**src/rtl/ex_muldiv.sv**
```systemverilog
// rtl/ex_muldiv.sv - iterative RV32M multiply/divide unit; optional MULDIV_FAST_MUL_EN single-cycle multiply
module ex_muldiv #(
    parameter int XLEN  = 32,
    parameter int CNT_W = 6
) (
    input  logic            clk,
    input  logic            rst,
    input  logic            valid_i,
    input  logic [2:0]      funct3_i,
    input  logic [XLEN-1:0] r1_i,
    input  logic [XLEN-1:0] r2_i,
    input  logic [4:0]      rd_i,
    input  logic            flush_i,
    output logic            stall_req_o,
    output logic            done_o,
    output logic [XLEN-1:0] result_o,
    output logic [4:0]      rd_o
);

    typedef enum logic [1:0] {S_IDLE, S_BUSY, S_DONE} state_t;

    state_t            r_state;
    logic [2:0]        r_funct3;
    logic [4:0]        r_rd;
    logic [XLEN-1:0]   r_hi;
    logic [XLEN-1:0]   r_lo;
    logic [XLEN-1:0]   r_a;
    logic              r_neg_q;
    logic              r_neg_r;
    logic [CNT_W-1:0]  r_cnt;
    logic              r_done;
    logic [XLEN-1:0]   r_result;
    logic [4:0]        r_rd_o;

    // operand signedness: div ops keyed on funct3[0], MULHSU has unsigned rs2, MULHU both unsigned
    logic              w_s1, w_s2, w_neg1, w_neg2;
    logic [XLEN-1:0]   w_mag1, w_mag2;
    logic              w_div0, w_ovf;
    logic [XLEN-1:0]   w_special;

    assign w_s1   = funct3_i[2] ? ~funct3_i[0] : (funct3_i[1:0] != 2'b11);
    assign w_s2   = funct3_i[2] ? ~funct3_i[0] : ~funct3_i[1];
    assign w_neg1 = w_s1 & r1_i[XLEN-1];
    assign w_neg2 = w_s2 & r2_i[XLEN-1];
    assign w_mag1 = w_neg1 ? (~r1_i + 1'b1) : r1_i;
    assign w_mag2 = w_neg2 ? (~r2_i + 1'b1) : r2_i;

    assign w_div0 = funct3_i[2] && (r2_i == '0);
    assign w_ovf  = funct3_i[2] && !funct3_i[0] &&
                    (r1_i == {1'b1, {(XLEN-1){1'b0}}}) && (r2_i == '1);
    // zero divisor: q = all ones, r = rs1; overflow: q = rs1 (most negative), r = 0
    assign w_special = w_div0 ? (funct3_i[1] ? r1_i : '1)
                              : (funct3_i[1] ? '0 : r1_i);

`ifdef MULDIV_FAST_MUL_EN
    logic [2*XLEN-1:0] w_fast_mag, w_fast_prod;
    logic [XLEN-1:0]   w_fast_res;
    assign w_fast_mag  = {{XLEN{1'b0}}, w_mag1} * {{XLEN{1'b0}}, w_mag2};
    assign w_fast_prod = (w_neg1 ^ w_neg2) ? (~w_fast_mag + 1'b1) : w_fast_mag;
    assign w_fast_res  = (funct3_i[1:0] == 2'b00) ? w_fast_prod[XLEN-1:0]
                                                  : w_fast_prod[2*XLEN-1:XLEN];
`endif

    // one iteration: hi/lo hold partial product (mul) or remainder/quotient (div); r_a is multiplicand or divisor
    logic [XLEN:0]     w_madd;
    logic [XLEN-1:0]   w_mul_hi, w_mul_lo;
    logic [XLEN:0]     w_dsh;
    logic              w_dge;
    logic [XLEN-1:0]   w_dsub, w_div_hi, w_div_lo;
    logic [XLEN-1:0]   w_hi_n, w_lo_n;
    logic [2*XLEN-1:0] w_prod, w_prod_s;
    logic [XLEN-1:0]   w_quo, w_rem, w_final;

    assign w_madd   = {1'b0, r_hi} + (r_lo[0] ? {1'b0, r_a} : {(XLEN+1){1'b0}});
    assign w_mul_hi = w_madd[XLEN:1];
    assign w_mul_lo = {w_madd[0], r_lo[XLEN-1:1]};

    assign w_dsh    = {r_hi, r_lo[XLEN-1]};
    assign w_dge    = (w_dsh >= {1'b0, r_a});
    assign w_dsub   = w_dsh[XLEN-1:0] - r_a;
    assign w_div_hi = w_dge ? w_dsub : w_dsh[XLEN-1:0];
    assign w_div_lo = {r_lo[XLEN-2:0], w_dge};

    assign w_hi_n   = r_funct3[2] ? w_div_hi : w_mul_hi;
    assign w_lo_n   = r_funct3[2] ? w_div_lo : w_mul_lo;

    // final result built from the last iteration's values so it can be registered entering DONE
    assign w_prod   = {w_hi_n, w_lo_n};
    assign w_prod_s = r_neg_q ? (~w_prod + 1'b1) : w_prod;
    assign w_quo    = r_neg_q ? (~w_lo_n + 1'b1) : w_lo_n;
    assign w_rem    = r_neg_r ? (~w_hi_n + 1'b1) : w_hi_n;
    assign w_final  = r_funct3[2] ? (r_funct3[1] ? w_rem : w_quo)
                                  : ((r_funct3[1:0] == 2'b00) ? w_prod_s[XLEN-1:0]
                                                              : w_prod_s[2*XLEN-1:XLEN]);

    // control FSM with registered result/rd/done
    always_ff @(posedge clk or posedge rst) begin
        if (rst) begin
            r_state  <= S_IDLE;
            r_funct3 <= '0;
            r_rd     <= '0;
            r_hi     <= '0;
            r_lo     <= '0;
            r_a      <= '0;
            r_neg_q  <= 1'b0;
            r_neg_r  <= 1'b0;
            r_cnt    <= '0;
            r_done   <= 1'b0;
            r_result <= '0;
            r_rd_o   <= '0;
        end else begin
            r_done <= 1'b0;
            case (r_state)
                S_IDLE: begin
                    if (valid_i && !flush_i) begin
                        r_funct3 <= funct3_i;
                        r_rd     <= rd_i;
                        r_hi     <= '0;
                        r_lo     <= funct3_i[2] ? w_mag1 : w_mag2;
                        r_a      <= funct3_i[2] ? w_mag2 : w_mag1;
                        r_neg_q  <= w_neg1 ^ w_neg2;
                        r_neg_r  <= w_neg1;
                        if (w_div0 || w_ovf) begin
                            r_result <= w_special;
                            r_rd_o   <= rd_i;
                            r_done   <= 1'b1;
                            r_state  <= S_DONE;
                        end
`ifdef MULDIV_FAST_MUL_EN
                        else if (!funct3_i[2]) begin
                            r_result <= w_fast_res;
                            r_rd_o   <= rd_i;
                            r_done   <= 1'b1;
                            r_state  <= S_DONE;
                        end
`endif
                        else begin
                            r_cnt   <= '0;
                            r_state <= S_BUSY;
                        end
                    end
                end
                S_BUSY: begin
                    if (flush_i) begin
                        r_state <= S_IDLE;
                    end else begin
                        r_hi  <= w_hi_n;
                        r_lo  <= w_lo_n;
                        r_cnt <= r_cnt + 1'b1;
                        if (r_cnt == CNT_W'(XLEN-1)) begin
                            r_result <= w_final;
                            r_rd_o   <= r_rd;
                            r_done   <= 1'b1;
                            r_state  <= S_DONE;
                        end
                    end
                end
                S_DONE:  r_state <= S_IDLE;
                default: r_state <= S_IDLE;
            endcase
        end
    end

    assign stall_req_o = (r_state == S_BUSY) ||
                         ((r_state == S_IDLE) && valid_i && !flush_i);
    assign done_o      = r_done;
    assign result_o    = r_result;
    assign rd_o        = r_rd_o;

endmodule

```
**config.mk**
```make
export PLATFORM = asap7
export DESIGN_NAME = ex_muldiv
export DESIGN_NICKNAME = d
export VERILOG_FILES = /design/src/rtl/ex_muldiv.sv
export SDC_FILE = /design/constraint.sdc
export NUM_CORES = 1
export LEC_CHECK = 0
export ABC_CLOCK_PERIOD_IN_PS = 1790
export BUFFER_PORTS_ARGS = -buffer_cell BUFx2_ASAP7_75t_R
export CORE_MARGIN = 2.5
export CORE_UTILIZATION = 55
export CORNER = WC
export DETAILED_ROUTE_END_ITERATION = 8
export PLACE_DENSITY = 0.75
export SYNTH_ARGS = -nofsm -noshare
export SYNTH_HDL_FRONTEND = slang
export SYNTH_SLANG_ARGS = --single-unit
```
**constraint.sdc**
```tcl
# times in ps, capacitances in fF
create_clock -name clk -period 1790 [get_ports clk]
set_input_delay 179 -clock clk [delete_from_list [all_inputs] [get_ports clk]]
set_output_delay 179 -clock clk [all_outputs]
set_load 1 [all_outputs]
```
# Yosys cells after proc, flatten, opt, wreduce, memory -nomap -nowiden
# Index checks and enable logic that the tools add are counted.
dict set report word_totals {
  ff_bits 152
  word_cells 111
  in_bits 76
}
dict set report classes {
  n_bitwise 10
  n_eq_ne 11
  mux 49
  order_cmp 1
  n_reduce_logical 20
  addsub 8
}
# op count
set ops {}
lappend ops {{two-way mux 32 bit} 24}
lappend ops {{case mux 32 bit (2 select lines)} 3}
lappend ops {{adder 32 x 1 -> 32 bit, second input constant} 4}
lappend ops {{NOT 32 bit} 4}
lappend ops {{adder 64 x 1 -> 64 bit, second input constant} 1}
lappend ops {{== test 32 bit, second input constant} 2}
lappend ops {{two-way mux 64 bit} 1}
lappend ops {{NOT 64 bit} 1}
lappend ops {{adder 32 x 32 -> 33 bit} 1}
lappend ops {{>= comparator 33 x 32 -> 1 bit} 1}
lappend ops {{logical NOT 32 bit} 1}
lappend ops {{subtractor 32 bit} 1}
lappend ops {{two-way mux 5 bit} 4}
lappend ops {{two-way mux 6 bit} 3}
lappend ops {{inequality test 2 bit, second input constant} 6}
lappend ops {{case mux 6 bit (2 select lines)} 1}
lappend ops {{case mux 5 bit (2 select lines)} 1}
lappend ops {{two-way mux 2 bit} 4}
lappend ops {{logical AND 1 bit} 7}
lappend ops {{adder 6 x 1 -> 6 bit, second input constant} 1}
lappend ops {{== test 6 x 5 -> 1 bit, second input constant} 1}
lappend ops {{two-way mux 1 bit} 6}
lappend ops {{AND reduction 5 bit} 1}
lappend ops {{logical NOT 2 bit} 2}
lappend ops {{other kinds (13)} 18}

# Depth between registers and ports, before layout
# Gate-level depths: netlist of run 1.
dict set report logic_depth {
  ltp_word 11
  ltp_mapped 24
}

# Worst setup path after synthesis of run 1
# Ideal clock, no wire load.
dict set report synth_path {
  kind {register to register}
  startpoint {register r_lo[0]}
  endpoint {register r_result[28], in the netlist result_o[28]}
  synth_period_minus_slack_ps 1231.8
  required_ps 1750.7
  path_stages_with_launch 23
  n_path_buf 5
  setup_slack_ps 558.2
  arrival_time_ps 1192.5
  cell_sequence {DFFASRHQNx1 > BUFx2 > BUFx2 > BUFx2 > BUFx2 > BUFx2 > OR2x2 > FAx1 > INVx1 > AO21x1 > AO221x1 > AOI21x1 > OAI21x1 > OA21x2 > XNOR2x2 > AOI221x1 > AND4x1 > AND4x1 > AND5x1 > NOR3x1 > OA33x2 > AO21x1 > AOI22x1}
}
dict set report synth_via {
  elab_chain_cells 11
  word_cells_on_any_way 19
}
# item line
set synth_lines {}
lappend synth_lines {{start: declaration} 26} ;# logic [XLEN-1:0] r_lo;
lappend synth_lines {{start signal: assignment} 119} ;# r_lo <= funct3_i[2] ? w_mag1 : w_mag2;
lappend synth_lines {{start signal: assignment} 148} ;# r_lo <= w_lo_n;
lappend synth_lines {{two-way mux 32 bit} 74} ;# assign w_madd = {1'b0, r_hi} + (r_lo[0] ? {1'b0, r_a} : {(XLEN+1){1'b0}});
lappend synth_lines {{adder 32 x 32 -> 33 bit} 74}
lappend synth_lines {{two-way mux 32 bit (on tied branches)} {85, 84}}
lappend synth_lines {{NOT 64 bit / NOT 32 bit (equally long branches)} {89, 91}}
lappend synth_lines {{adder 64 x 1 -> 64 bit / adder 32 x 1 -> 32 bit (equally long branches)} {89, 91}}
lappend synth_lines {{two-way mux 64 bit / two-way mux 32 bit (equally long branches)} {89, 91}}
lappend synth_lines {{two-way mux 32 bit (on tied branches)} {93, 92}}
lappend synth_lines {{two-way mux 32 bit (*)} 92} ;# assign w_final = r_funct3[2] ? (r_funct3[1] ? w_rem : w_quo)
lappend synth_lines {{two-way mux 32 bit (*)} 150} ;# if (r_cnt == CNT_W'(XLEN-1)) begin
lappend synth_lines {{two-way mux 32 bit (*)} 144} ;# if (flush_i) begin
lappend synth_lines {{case mux 32 bit (2 select lines) (*)} 113} ;# case (r_state)
lappend synth_lines {{end signal: assignment} 124} ;# r_result <= w_special;
lappend synth_lines {{end signal: assignment} 151} ;# r_result <= w_final;
lappend synth_lines {{end: declaration} 32} ;# logic [XLEN-1:0] r_result;
# Every way passes the cells marked *; elsewhere a longest branch is shown, timed or not. The select of a mux whose other input is x is not followed.
# A chain may end at the register's enable or synchronous reset.

# Worst setup path after layout of run 1
# Ends and elaborated chain as after synthesis.

==> flow_metrics.env, run 1 <==
export IMPL_drt_iter0_markers=697
export IMPL_pin_count=115
export IMPL_finClkSkew_ps=10.1
export IMPL_crit_required_ps=1868
export IMPL_area_delta_synth_final_pct=4.56
export IMPL_synth_area_per_cell_um2=0.120
export IMPL_start_util_pct=55.7
export IMPL_ys_top_cells_by_area="DFFASRHQNx1 18%, XNOR2x2 10%, AO21x1 6.8%, AND2x2 5.2%, BUFx2 5.1%"
export IMPL_fin_tns_setup_ps=0
export IMPL_total_leakage_power_nw=3510
export IMPL_critPathCaptureType="flop"
export IMPL_maxCapViolCount=0
export IMPL_clock_path_buffers=2
export IMPL_grt_pass1_vias=23300
export IMPL_syn_cell_area_um2=317
export IMPL_grt_pass1_wl_mm=13.6
export IMPL_crit_type="reg -> reg"
export IMPL_ys_seq_area_share_pct=18.2
export IMPL_nets=2812
export IMPL_die_h_um=29.0
export IMPL_cp_start_kind="flop"
export IMPL_worst_pin_slew_ps=309
export IMPL_diodes=0
export IMPL_gp_congestion=0.666
export IMPL_r2r_end="result_o[28]"
export IMPL_status="finished clean"
export IMPL_wl_m2_mm=2.87
export IMPL_setup_viol=0
export IMPL_slew_viol_final=0
export IMPL_synth_top_area_share_pct=18.2
export IMPL_rows=88
export IMPL_drive_gt1_share_pct=38.7
export IMPL_max_freq_ghz=0.737
export IMPL_power_uw=961
export IMPL_period_needed_ps=1357
export IMPL_ant_nets=0
export IMPL_startpoint="r_lo[0]"
export IMPL_clock_latency_ps=120
export IMPL_synth_async_sr_flop_share_pct=100
export IMPL_ff2ff_setup_slack_ps=433
export IMPL_r2r_start="r_lo[0]"
export IMPL_finalNonFillerCells=2923
export IMPL_reg2reg_depth=16
export IMPL_worst_slew_margin_rel_pct=3.55
export IMPL_m3_length_mm=4.62
export IMPL_cts_buffers=17
export IMPL_layout_setup_ws_ps=433
export IMPL_cts_max_level=4
export IMPL_synth_ff_type="DFFASRHQNx1"
export IMPL_clkTransAtPathRegs_ps=22
export IMPL_yosysWarnings=1
export IMPL_cp_arrival_ps=1435
export IMPL_synth_ff_latch_count=152
export IMPL_synth_distinct_cells=44
export IMPL_cts_root_buf="BUFx8"
export IMPL_via_per_inst=9.31
export IMPL_track_usage_pct=12.9
export IMPL_dieArea_um2=842
export IMPL_grt_max_degree=90
export IMPL_dr_pass1_iters=4
export IMPL_rsz0062_at_grt="no"
export IMPL_ir_drop_uv=1230
export IMPL_post_dp_hpwl_mm=7.37
export IMPL_setup_worst_path_end="result_o[28]"
export IMPL_cts_setup_buffers=0
export IMPL_powerDensity_nw_per_um2=2900
export IMPL_wl_per_cell_um=3.21
export IMPL_core_area_um2=570
export IMPL_post_cts_resized=0
export IMPL_drcViolationCount=0
export IMPL_port_buffers=114
export IMPL_hp_class="reg -> reg"
export IMPL_dieWidth_um=29.0
export IMPL_path_max_fanout=71
export IMPL_syn_inst=2649
export IMPL_routed_wl_mm=9.38
export IMPL_min_period_over_period_pct=75.8
export IMPL_grt_remaining_overflow=0
export IMPL_yosys_area_top_type="DFFASRHQNx1"
export IMPL_dp_slack_ps=409
export IMPL_numPlacedInstances=2891
export IMPL_cts_hold_buf=0
export IMPL_tritoncts="built"
export IMPL_finalHoldViolCount=0
export IMPL_vias=27200
export IMPL_cts_sinks=152
export IMPL_dr_wl_m4_mm=1.48
export IMPL_holdWs_ps=85.4
-- logic make-up after synthesis --
group	share of synthesized area, %
and+or+nand+nor	27.3
other	0.0138
AOI/OAI and AO/OA	31.5
adders and majority gates	2.78
xor gates and xnor gates	12.7
buffers and inverters	7.55
DFF	18.2
-- registers in the layout, indices dropped and copies added, names as in the netlist --
name / count
result_o: 32
r_hi: 32
r_state: 2
r_a: 32
rd_o: 5
r_neg_r: 1
done_o: 1
r_lo: 32
r_rd: 5
r_neg_q: 1
r_cnt: 6
r_funct3: 3
-- cell type report --
type | instances | area [um2]
fill | 3009 | 238
timing repair buffer | 142 | 10.7
tap | 176 | 5.13
clock buffer | 17 | 5.31
inverter | 166 | 7.42
clock inverter | 15 | 3.25
tie | 152 | 6.65
sequential | 152 | 57.6
multi-input combinational | 2103 | 236
-- where the power goes --
part / switching [mW] / internal [mW]
Combinational: 0.365 / 0.339
Sequential: 0.0536 / 0.101
Clock: 0.0438 / 0.0555
-- worst max-delay path, stage by stage (launching register included) --
cell and delay, ps:
DFFASRHQNx1 137, BUFx6f 71, INVx2 149, OAI21x1 87
AND5x1 67, AOI21x1 23, OAI21x1 47, OA21x2 48
XNOR2x2 46, AOI221x1 95, AND4x1 122, AND4x1 89
AND5x1 80, NOR3x1 30, OA33x2 69, AO21x1 44
AOI22x1 26
-- cells in the final DEF (no fill, tap or decap), types with 5 or more instances in the layout --
cell,instances
AND2x2,190
AND3x1,111
AND4x1,77
AND5x1,20
AO211x2,12
AO21x1,247
AO221x1,29
AO22x1,25
AO31x2,15
AO32x1,36
AOI211x1,26
AOI21x1,77
AOI221x1,9
AOI22x1,11
BUFx16f,16
BUFx2,132
BUFx5,5
DFFASRHQNx1,152
INVx1,160
MAJx2,64
NAND2x1,176
NAND3x1,14
NOR2x1,89
NOR3x1,18
OA211x2,137
OA21x2,122
OA22x2,6
OAI21x1,56
OAI22x1,30
OR2x2,67
OR3x1,111
OR4x1,36
OR5x1,21
TIEHIx1,152
XNOR2x2,203
XOR2x2,48
-- per-stage QoR --
step,util [%],area (um2)
floorplan,-,324
global placement,56.7,323
detailed placement,56.7,323
CTS,58.2,332
global route,58.2,332
finish,58.2,332
-- cells in the mapped netlist, types with 21 or more instances --
| library cell | instances |
|---|---|
| OA21x2 | 122 |
| AO21x1 | 247 |
| INVx1 | 164 |
| DFFASRHQNx1 | 152 |
| AO32x1 | 36 |
| AOI21x1 | 77 |
| OAI21x1 | 56 |
| NAND2x1 | 176 |
| OR2x2 | 67 |
| AND2x2 | 190 |
| MAJx2 | 64 |
| AO22x1 | 25 |
| OA211x2 | 137 |
| BUFx2 | 223 |
| XNOR2x2 | 203 |
| NOR2x1 | 89 |
| XOR2x2 | 48 |
| AND3x1 | 111 |
| AOI211x1 | 26 |
| AND4x1 | 77 |
| OAI22x1 | 30 |
| OR3x1 | 111 |
| OR5x1 | 21 |
| AO221x1 | 29 |
| OR4x1 | 36 |
-- how the worst min path moves through the flow --
stage	slack (ps)	start	cells after the start	end
CTS	86	result_o[8]	1	result_o[8]
finish	85	result_o[27]	1	result_o[27]
floorplan	79	result_o[26]	1	result_o[26]
global route	87	r_lo[2]	1	r_lo[2]
global placement	85	result_o[8]	1	result_o[8]
detailed placement	86	result_o[8]	1	result_o[8]
-- metal layers --
metal	global-route usage (%)	share of wire (%)
M3	26.8	49
M6	0	0.096
M2	27.7	31
M5	3.60	4.2
M7	0	0
M4	4.74	16
Power figures use the tool's default switching activity.
==> run 2, diff against run 1 <==
--- a/config.mk
+++ b/config.mk
@@ -5,7 +5,8 @@
 export SDC_FILE = /design/constraint.sdc
 export NUM_CORES = 1
 export LEC_CHECK = 0
-export ABC_CLOCK_PERIOD_IN_PS = 1790
+export ABC_AREA = 1
+export ABC_CLOCK_PERIOD_IN_PS = 1250
 export BUFFER_PORTS_ARGS = -buffer_cell BUFx2_ASAP7_75t_R
 export CORE_MARGIN = 2.5
 export CORE_UTILIZATION = 55
==> constraint.sdc (replaced) <==
# times in ps, capacitances in fF
create_clock -name clk -period 1250 [get_ports clk]
set_input_delay 125 -clock clk [delete_from_list [all_inputs] [get_ports clk]]
set_output_delay 125 -clock clk [all_outputs]
set_load 1 [all_outputs]
==> flow_metrics.env, run 2 <==
export IMPL_slew_viol_final=0
export IMPL_pin_count=115
export IMPL_dieArea_um2=888
export IMPL_worst_slew_margin_rel_pct=10.6
export IMPL_synth_ff_type="DFFASRHQNx1"
export IMPL_cts_root_buf="BUFx8"
export IMPL_ant_nets=0
export IMPL_cpLargestDelayFamily="simple AND/OR/NAND/NOR gates"
export IMPL_start_util_pct=55.7
export IMPL_clock_path_buffers=2
export IMPL_synthXorXnorAreaFrac_pct=9.66
export IMPL_cts_setup_buffers=0
export IMPL_synth_ff_latch_count=152
export IMPL_m3_length_mm=4.92
export IMPL_hp_class="in -> reg"
export IMPL_cts_buffers=17
export IMPL_dr_pass1_iters=4
export IMPL_syn_cell_area_um2=338
export IMPL_crit_slowest_cell="DFFASRHQNx1"
export IMPL_crit_type="reg -> reg"
export IMPL_via_per_inst=8.27
export IMPL_clock_latency_ps=125
export IMPL_yosysWarnings=1
export IMPL_max_freq_ghz=0.863
export IMPL_dr_wl_m4_mm=1.64
export IMPL_ys_top_cells_by_area="DFFASRHQNx1 17%, AOI21x1 9.5%, NOR2x1 9.4%, NAND2x1 8.9%, OAI21x1 8.5%"
export IMPL_synth_compound_area_share_pct=32.6
export IMPL_fin_util_pct=58.8
export IMPL_die_h_um=29.8
export IMPL_worst_pin_slew_ps=286
export IMPL_yosys_area_share_adder_pct=0.974
export IMPL_track_usage_pct=13.4
export IMPL_path_max_fanout=35
export IMPL_grt_pass1_vias=25000
export IMPL_synth_distinct_cells=44
export IMPL_grt_pass1_wl_mm=14.8
export IMPL_cp_start_kind="flop"
export IMPL_synth_comb_area_leader="compound AO/OA/AOI/OAI gates"
export IMPL_ys_top_cells_by_count="458 x INVx1, 365 x NOR2x1, 346 x NAND2x1, 277 x AOI21x1, 253 x AO21x1"
export IMPL_area_delta_synth_final_pct=5.56
export IMPL_yosysMostFrequentCell="INVx1"
export IMPL_diodes=0
export IMPL_dieWidth_um=29.8
export IMPL_path_common_cell="NAND2x1"
export IMPL_syn_inst=3088
export IMPL_wl_per_cell_um=2.98
export IMPL_synth_simple_gate_area_share_pct=29.9
export IMPL_wl_m2_mm=3.19
export IMPL_post_dp_hpwl_mm=8.50
export IMPL_ys_seq_area_share_pct=17.0
export IMPL_maxCapViolCount=0
export IMPL_finalHoldViolCount=0
export IMPL_clkTransAtPathRegs_ps=23
export IMPL_ir_drop_uv=2070
export IMPL_vias=28500
export IMPL_port_buffers=114
export IMPL_yosys_area_top_type="DFFASRHQNx1"
export IMPL_status="finished clean"
export IMPL_synth_async_sr_flop_share_pct=100
export IMPL_min_period_over_period_pct=92.7
export IMPL_tritoncts="built"
export IMPL_setup_viol=0
export IMPL_final_common_cell="INVx1"
export IMPL_rows=91
export IMPL_max_stage_delay_ps=166
export IMPL_cp_arrival_ps=1245
export IMPL_period_needed_ps=1159
export IMPL_synth_area_per_cell_um2=0.110
export IMPL_gp_congestion=0.694
export IMPL_layout_common_cells="449 x INVx1, 365 x NOR2x1, 346 x NAND2x1"
export IMPL_drcViolationCount=0
export IMPL_fin_tns_setup_ps=0
export IMPL_cts_sinks=152
export IMPL_drt_iter0_markers=634
export IMPL_grt_max_degree=69
export IMPL_total_leakage_power_nw=3530
export IMPL_critical_path_buf_inv_count=2
export IMPL_rsz0062_at_grt="no"
export IMPL_post_cts_resized=0
export IMPL_critPathCaptureType="flop"
export IMPL_powerDensity_nw_per_um2=5820
export IMPL_crit_required_ps=1336
export IMPL_synth_top_area_share_pct=17.0
export IMPL_nets=3335
export IMPL_drive_gt1_share_pct=21.7
export IMPL_cts_hold_buf=0
export IMPL_finClkSkew_ps=12.8
export IMPL_holdWs_ps=30.9
export IMPL_cts_max_level=4
export IMPL_ff2ff_setup_slack_ps=91
export IMPL_routed_wl_mm=10.3
export IMPL_grt_remaining_overflow=0
export IMPL_power_mw=2.08
export IMPL_path_cells="BUFx5 > NOR2x1 > XOR2x2 > NAND2x1 > NOR2x1 > NAND2x1 > NAND2x1 > NAND2x1 > AO21x1 > AOI21x1 > AOI21x1 > OAI21x1 > NOR2x2 > INVx1 > NOR2x1 > AOI21x1 > XOR2x2 > OAI21x1 > NAND2x1 > OAI21x1 > NAND2x2"
export IMPL_core_area_um2=608
run 2: logic make-up (layout without fill, tap and decap cells):
family	after synthesis	count (layout)
simple gates	1085	1085
compound gates	1000	1000
buf+inv	623	654
xor+xnor	203	203
flops	152	152
fa+ha+maj	24	24
other cells	1	152
run 2: worst register-to-register path: cells and delay by family, from the launching register on:
| family | cells | stage delay [ps] |
|---|---|---|
| buffers and inverters | 2 | 124 |
| AO/OA/AOI/OAI | 7 | 277 |
| AND/OR/NAND/NOR | 10 | 427 |
| XOR/XNOR | 2 | 133 |
| flip-flops | 1 | 166 |
run 2: area by class of cell:
type	count	area, um2
fillers	3353	250
multi-input cells	2312	248
flip-flops and latches	152	57.6
inverters	475	21.3
repair buffers	147	11.2
tie cells	152	6.65
clock buffers	17	5.31
well taps	182	5.31
clock inverters	15	2.25
run 2: path summary, 6_finish.rpt:
| kind | startpoint | endpoint | depth (start not counted) |
|---|---|---|---|
| max | r_lo[0] | result_o[18] | 21 |
| min | rd_i[0] | r_rd[0] | 2 |
| max reg2reg | r_lo[0] | result_o[18] | 21 |
| min reg2reg | result_o[7] | result_o[7] | 1 |
| max in group asynchronous | rst | r_hi[19] | 4 |
| min in group asynchronous | rst | r_rd[3] | 2 |
run 2: report_power, final:
part / internal [mW] / total (mW) / switching (mW) / leakage (nW)
Clock: 0.0785 / 0.139 / 0.0608 / 145
Sequential: 0.179 / 0.247 / 0.0677 / 342
Combinational: 0.650 / 1.69 / 1.04 / 3050
Total: 0.907 / 2.08 / 1.17 / 3530
run 2: routing by layer:
| metal | vias to the layer above | share of wire, % | track usage, % |
|---|---|---|---|
| M7 | - | 0.21 | 0.255 |
| M6 | 4 | 0.17 | 0 |
| M5 | 17 | 4.9 | 4.66 |
| M4 | 264 | 16 | 5.89 |
| M3 | 2558 | 48 | 26.7 |
| M2 | 15500 | 31 | 28.3 |
| M1 | 10200 | - | - |
run 2: through the flow:
stage / instance area (um2) / instances / setup WS (ps)
floorplan: 345 / 3239 / 349
global placement: 350 / 3420 / 154
detailed placement: 350 / 3420 / 142
CTS: 357 / 3452 / 139
global route: 357 / 3452 / 86.9
finish: 357 / 3452 / 91.0
==> run 3, diff against run 2 <==
--- a/config.mk
+++ b/config.mk
@@ -6,7 +6,7 @@
 export NUM_CORES = 1
 export LEC_CHECK = 0
 export ABC_AREA = 1
-export ABC_CLOCK_PERIOD_IN_PS = 1250
+export ABC_CLOCK_PERIOD_IN_PS = 1490
 export BUFFER_PORTS_ARGS = -buffer_cell BUFx2_ASAP7_75t_R
 export CORE_MARGIN = 2.5
 export CORE_UTILIZATION = 55
==> constraint.sdc (replaced) <==
# times in ps, capacitances in fF
create_clock -name clk -period 1490 [get_ports clk]
set_input_delay 149 -clock clk [delete_from_list [all_inputs] [get_ports clk]]
set_output_delay 149 -clock clk [all_outputs]
set_load 1 [all_outputs]
==> flow_metrics.env, run 3 (synthesized netlist as in run 2, its figures left out) <==
export IMPL_layout_common_cells="449 x INVx1, 365 x NOR2x1, 346 x NAND2x1"
export IMPL_crit_type="reg -> reg"
export IMPL_ant_nets=0
export IMPL_pin_count=115
export IMPL_netSwitchingFraction_pct=56.2
export IMPL_path_common_cell="NAND2x1"
export IMPL_period_needed_ps=1137
export IMPL_nets=3331
export IMPL_area_delta_synth_final_pct=5.51
export IMPL_start_util_pct=55.7
export IMPL_min_period_over_period_pct=76.3
export IMPL_wl_per_cell_um=3.03
export IMPL_crit_required_ps=1575
export IMPL_cts_sinks=152
export IMPL_drcViolationCount=0
export IMPL_dr_pass1_iters=5
export IMPL_cp_start_kind="flop"
export IMPL_clock_latency_ps=125
export IMPL_dieWidth_um=29.8
export IMPL_drt_iter0_markers=804
export IMPL_ff2ff_setup_slack_ps=353
export IMPL_cts_max_level=4
export IMPL_worst_pin_slew_ps=270
export IMPL_die_h_um=29.8
export IMPL_max_stage_delay_ps=121
export IMPL_holdWs_ps=59.1
export IMPL_cp_arrival_ps=1222
export IMPL_clock_path_buffers=2
export IMPL_path_max_fanout=43
export IMPL_fin_tns_setup_ps=0
export IMPL_post_dp_hpwl_mm=8.53
export IMPL_cts_setup_buffers=0
export IMPL_setup_worst_path_end="result_o[18]"
export IMPL_ir_drop_uv=2100
export IMPL_p_clk_share_pct=6.8
export IMPL_startpoint="r_lo[0]"
export IMPL_critPathCaptureType="flop"
export IMPL_rows=91
export IMPL_port_buffers=114
export IMPL_finClkSkew_ps=12.0
export IMPL_cts_hold_buf=0
export IMPL_core_area_um2=608
export IMPL_grt_remaining_overflow=0
export IMPL_p_comb_share_pct=81.6
export IMPL_grt_pass1_wl_mm=15.1
export IMPL_routed_wl_mm=10.4
export IMPL_r2r_end="result_o[18]"
export IMPL_clkTransAtPathRegs_ps=21
export IMPL_max_freq_ghz=0.880
export IMPL_status="finished clean"
export IMPL_rsz0062_at_grt="no"
export IMPL_track_usage_pct=13.7
export IMPL_seq_power_share_pct=11.6
export IMPL_crit_slowest_cell="DFFASRHQNx1"
export IMPL_diodes=0
export IMPL_internal_power_uw=764
export IMPL_dieArea_um2=888
export IMPL_p_switching_uw=983
export IMPL_cts_buffers=17
export IMPL_post_cts_resized=0
export IMPL_reg2reg_depth=21
export IMPL_hp_class="in -> reg"
export IMPL_finalHoldViolCount=0
export IMPL_gp_congestion=0.687
export IMPL_r2r_start="r_lo[0]"
export IMPL_vias=28600
export IMPL_grt_pass1_vias=24900
export IMPL_grt_max_degree=72
export IMPL_cts_root_buf="BUFx8"
export IMPL_path_cells="BUFx3 > NOR2x1 > XOR2x2 > NAND2x1 > NOR2x1 > NAND2x1 > NAND2x1 > NAND2x1 > AO21x1 > AOI21x1 > AOI21x1 > OAI21x1 > NOR2x2 > INVx1 > NOR2x1 > AOI21x1 > XOR2x2 > OAI21x1 > NAND2x1 > OAI21x1 > NAND2x2"
export IMPL_worst_slew_margin_rel_pct=15.5
export IMPL_total_leakage_power_nw=3530
export IMPL_slew_viol_final=0
export IMPL_final_common_cell="INVx1"
export IMPL_power_mw=1.75
export IMPL_finalNonFillerCells=3446
export IMPL_setup_viol=0
export IMPL_powerDensity_nw_per_um2=4900
export IMPL_numPlacedInstances=3416
export IMPL_drive_gt1_share_pct=21.6
export IMPL_via_per_inst=8.31
export IMPL_tritoncts="built"
export IMPL_maxCapViolCount=0
[run 3: layout make-up]
cell class / instances / area (um2)
fillers: 3236 / 251
multi-input cells: 2312 / 248
flip-flops and latches: 152 / 57.6
inverters: 475 / 21.3
repair buffers: 143 / 10.8
tie cells: 152 / 6.65
clock buffers: 19 / 5.69
well taps: 182 / 5.31
clock inverters: 11 / 2.08
[run 3: power by group through the flow]
stage	logic, mW	clock network, mW	registers (mW)
after floorplan	1.22	0	0.188
after global placement	1.39	0	0.202
after detailed placement	1.40	0	0.204
after CTS	1.40	0.118	0.202
after global routing	1.47	0.122	0.206
final	1.43	0.119	0.204
[run 3: worst min path at each step]
stage	start	endpoint	slack, ps	cells after the start
global placement	r_lo[4]	r_lo[4]	82	1
detailed placement	r_lo[4]	r_lo[4]	84	1
floorplan	result_o[0]	result_o[0]	80	1
finish	rd_i[0]	r_rd[0]	59	2
CTS	rd_i[1]	r_rd[1]	54	2
global route	rd_i[3]	r_rd[3]	52	2
[run 3: metal layers]
| metal | share of wire (%) | vias to the layer above | wire length (um) | track usage, % |
|---|---|---|---|---|
| M7 | 0 | - | 0 | 0 |
| M1 | - | 10200 | - | - |
| M2 | 31 | 15500 | 3210 | 28.8 |
| M3 | 47 | 2610 | 4960 | 27.0 |
| M6 | 0.048 | 0 | 5 | 0 |
| M4 | 17 | 258 | 1740 | 6.43 |
| M5 | 5.1 | 4 | 528 | 4.81 |
[run 3: through the flow]
step | cell area (um2) | setup slack (ps) | util (%)
after floorplan | 345 | 589 | -
after global placement | 349 | 379 | 57.5
after detailed placement | 349 | 373 | 57.5
after CTS | 357 | 373 | 58.8
after global routing | 357 | 321 | 58.8
final | 357 | 353 | 58.8
[run 3: critical path: cells and delay by family (launching register included)]
family / cells / cell delay, ps
DFF: 1 / 121
xor gates and xnor gates: 2 / 138
AOI/OAI and AO/OA: 7 / 268
and+or+nand+nor: 10 / 409
buffers and inverters: 2 / 142
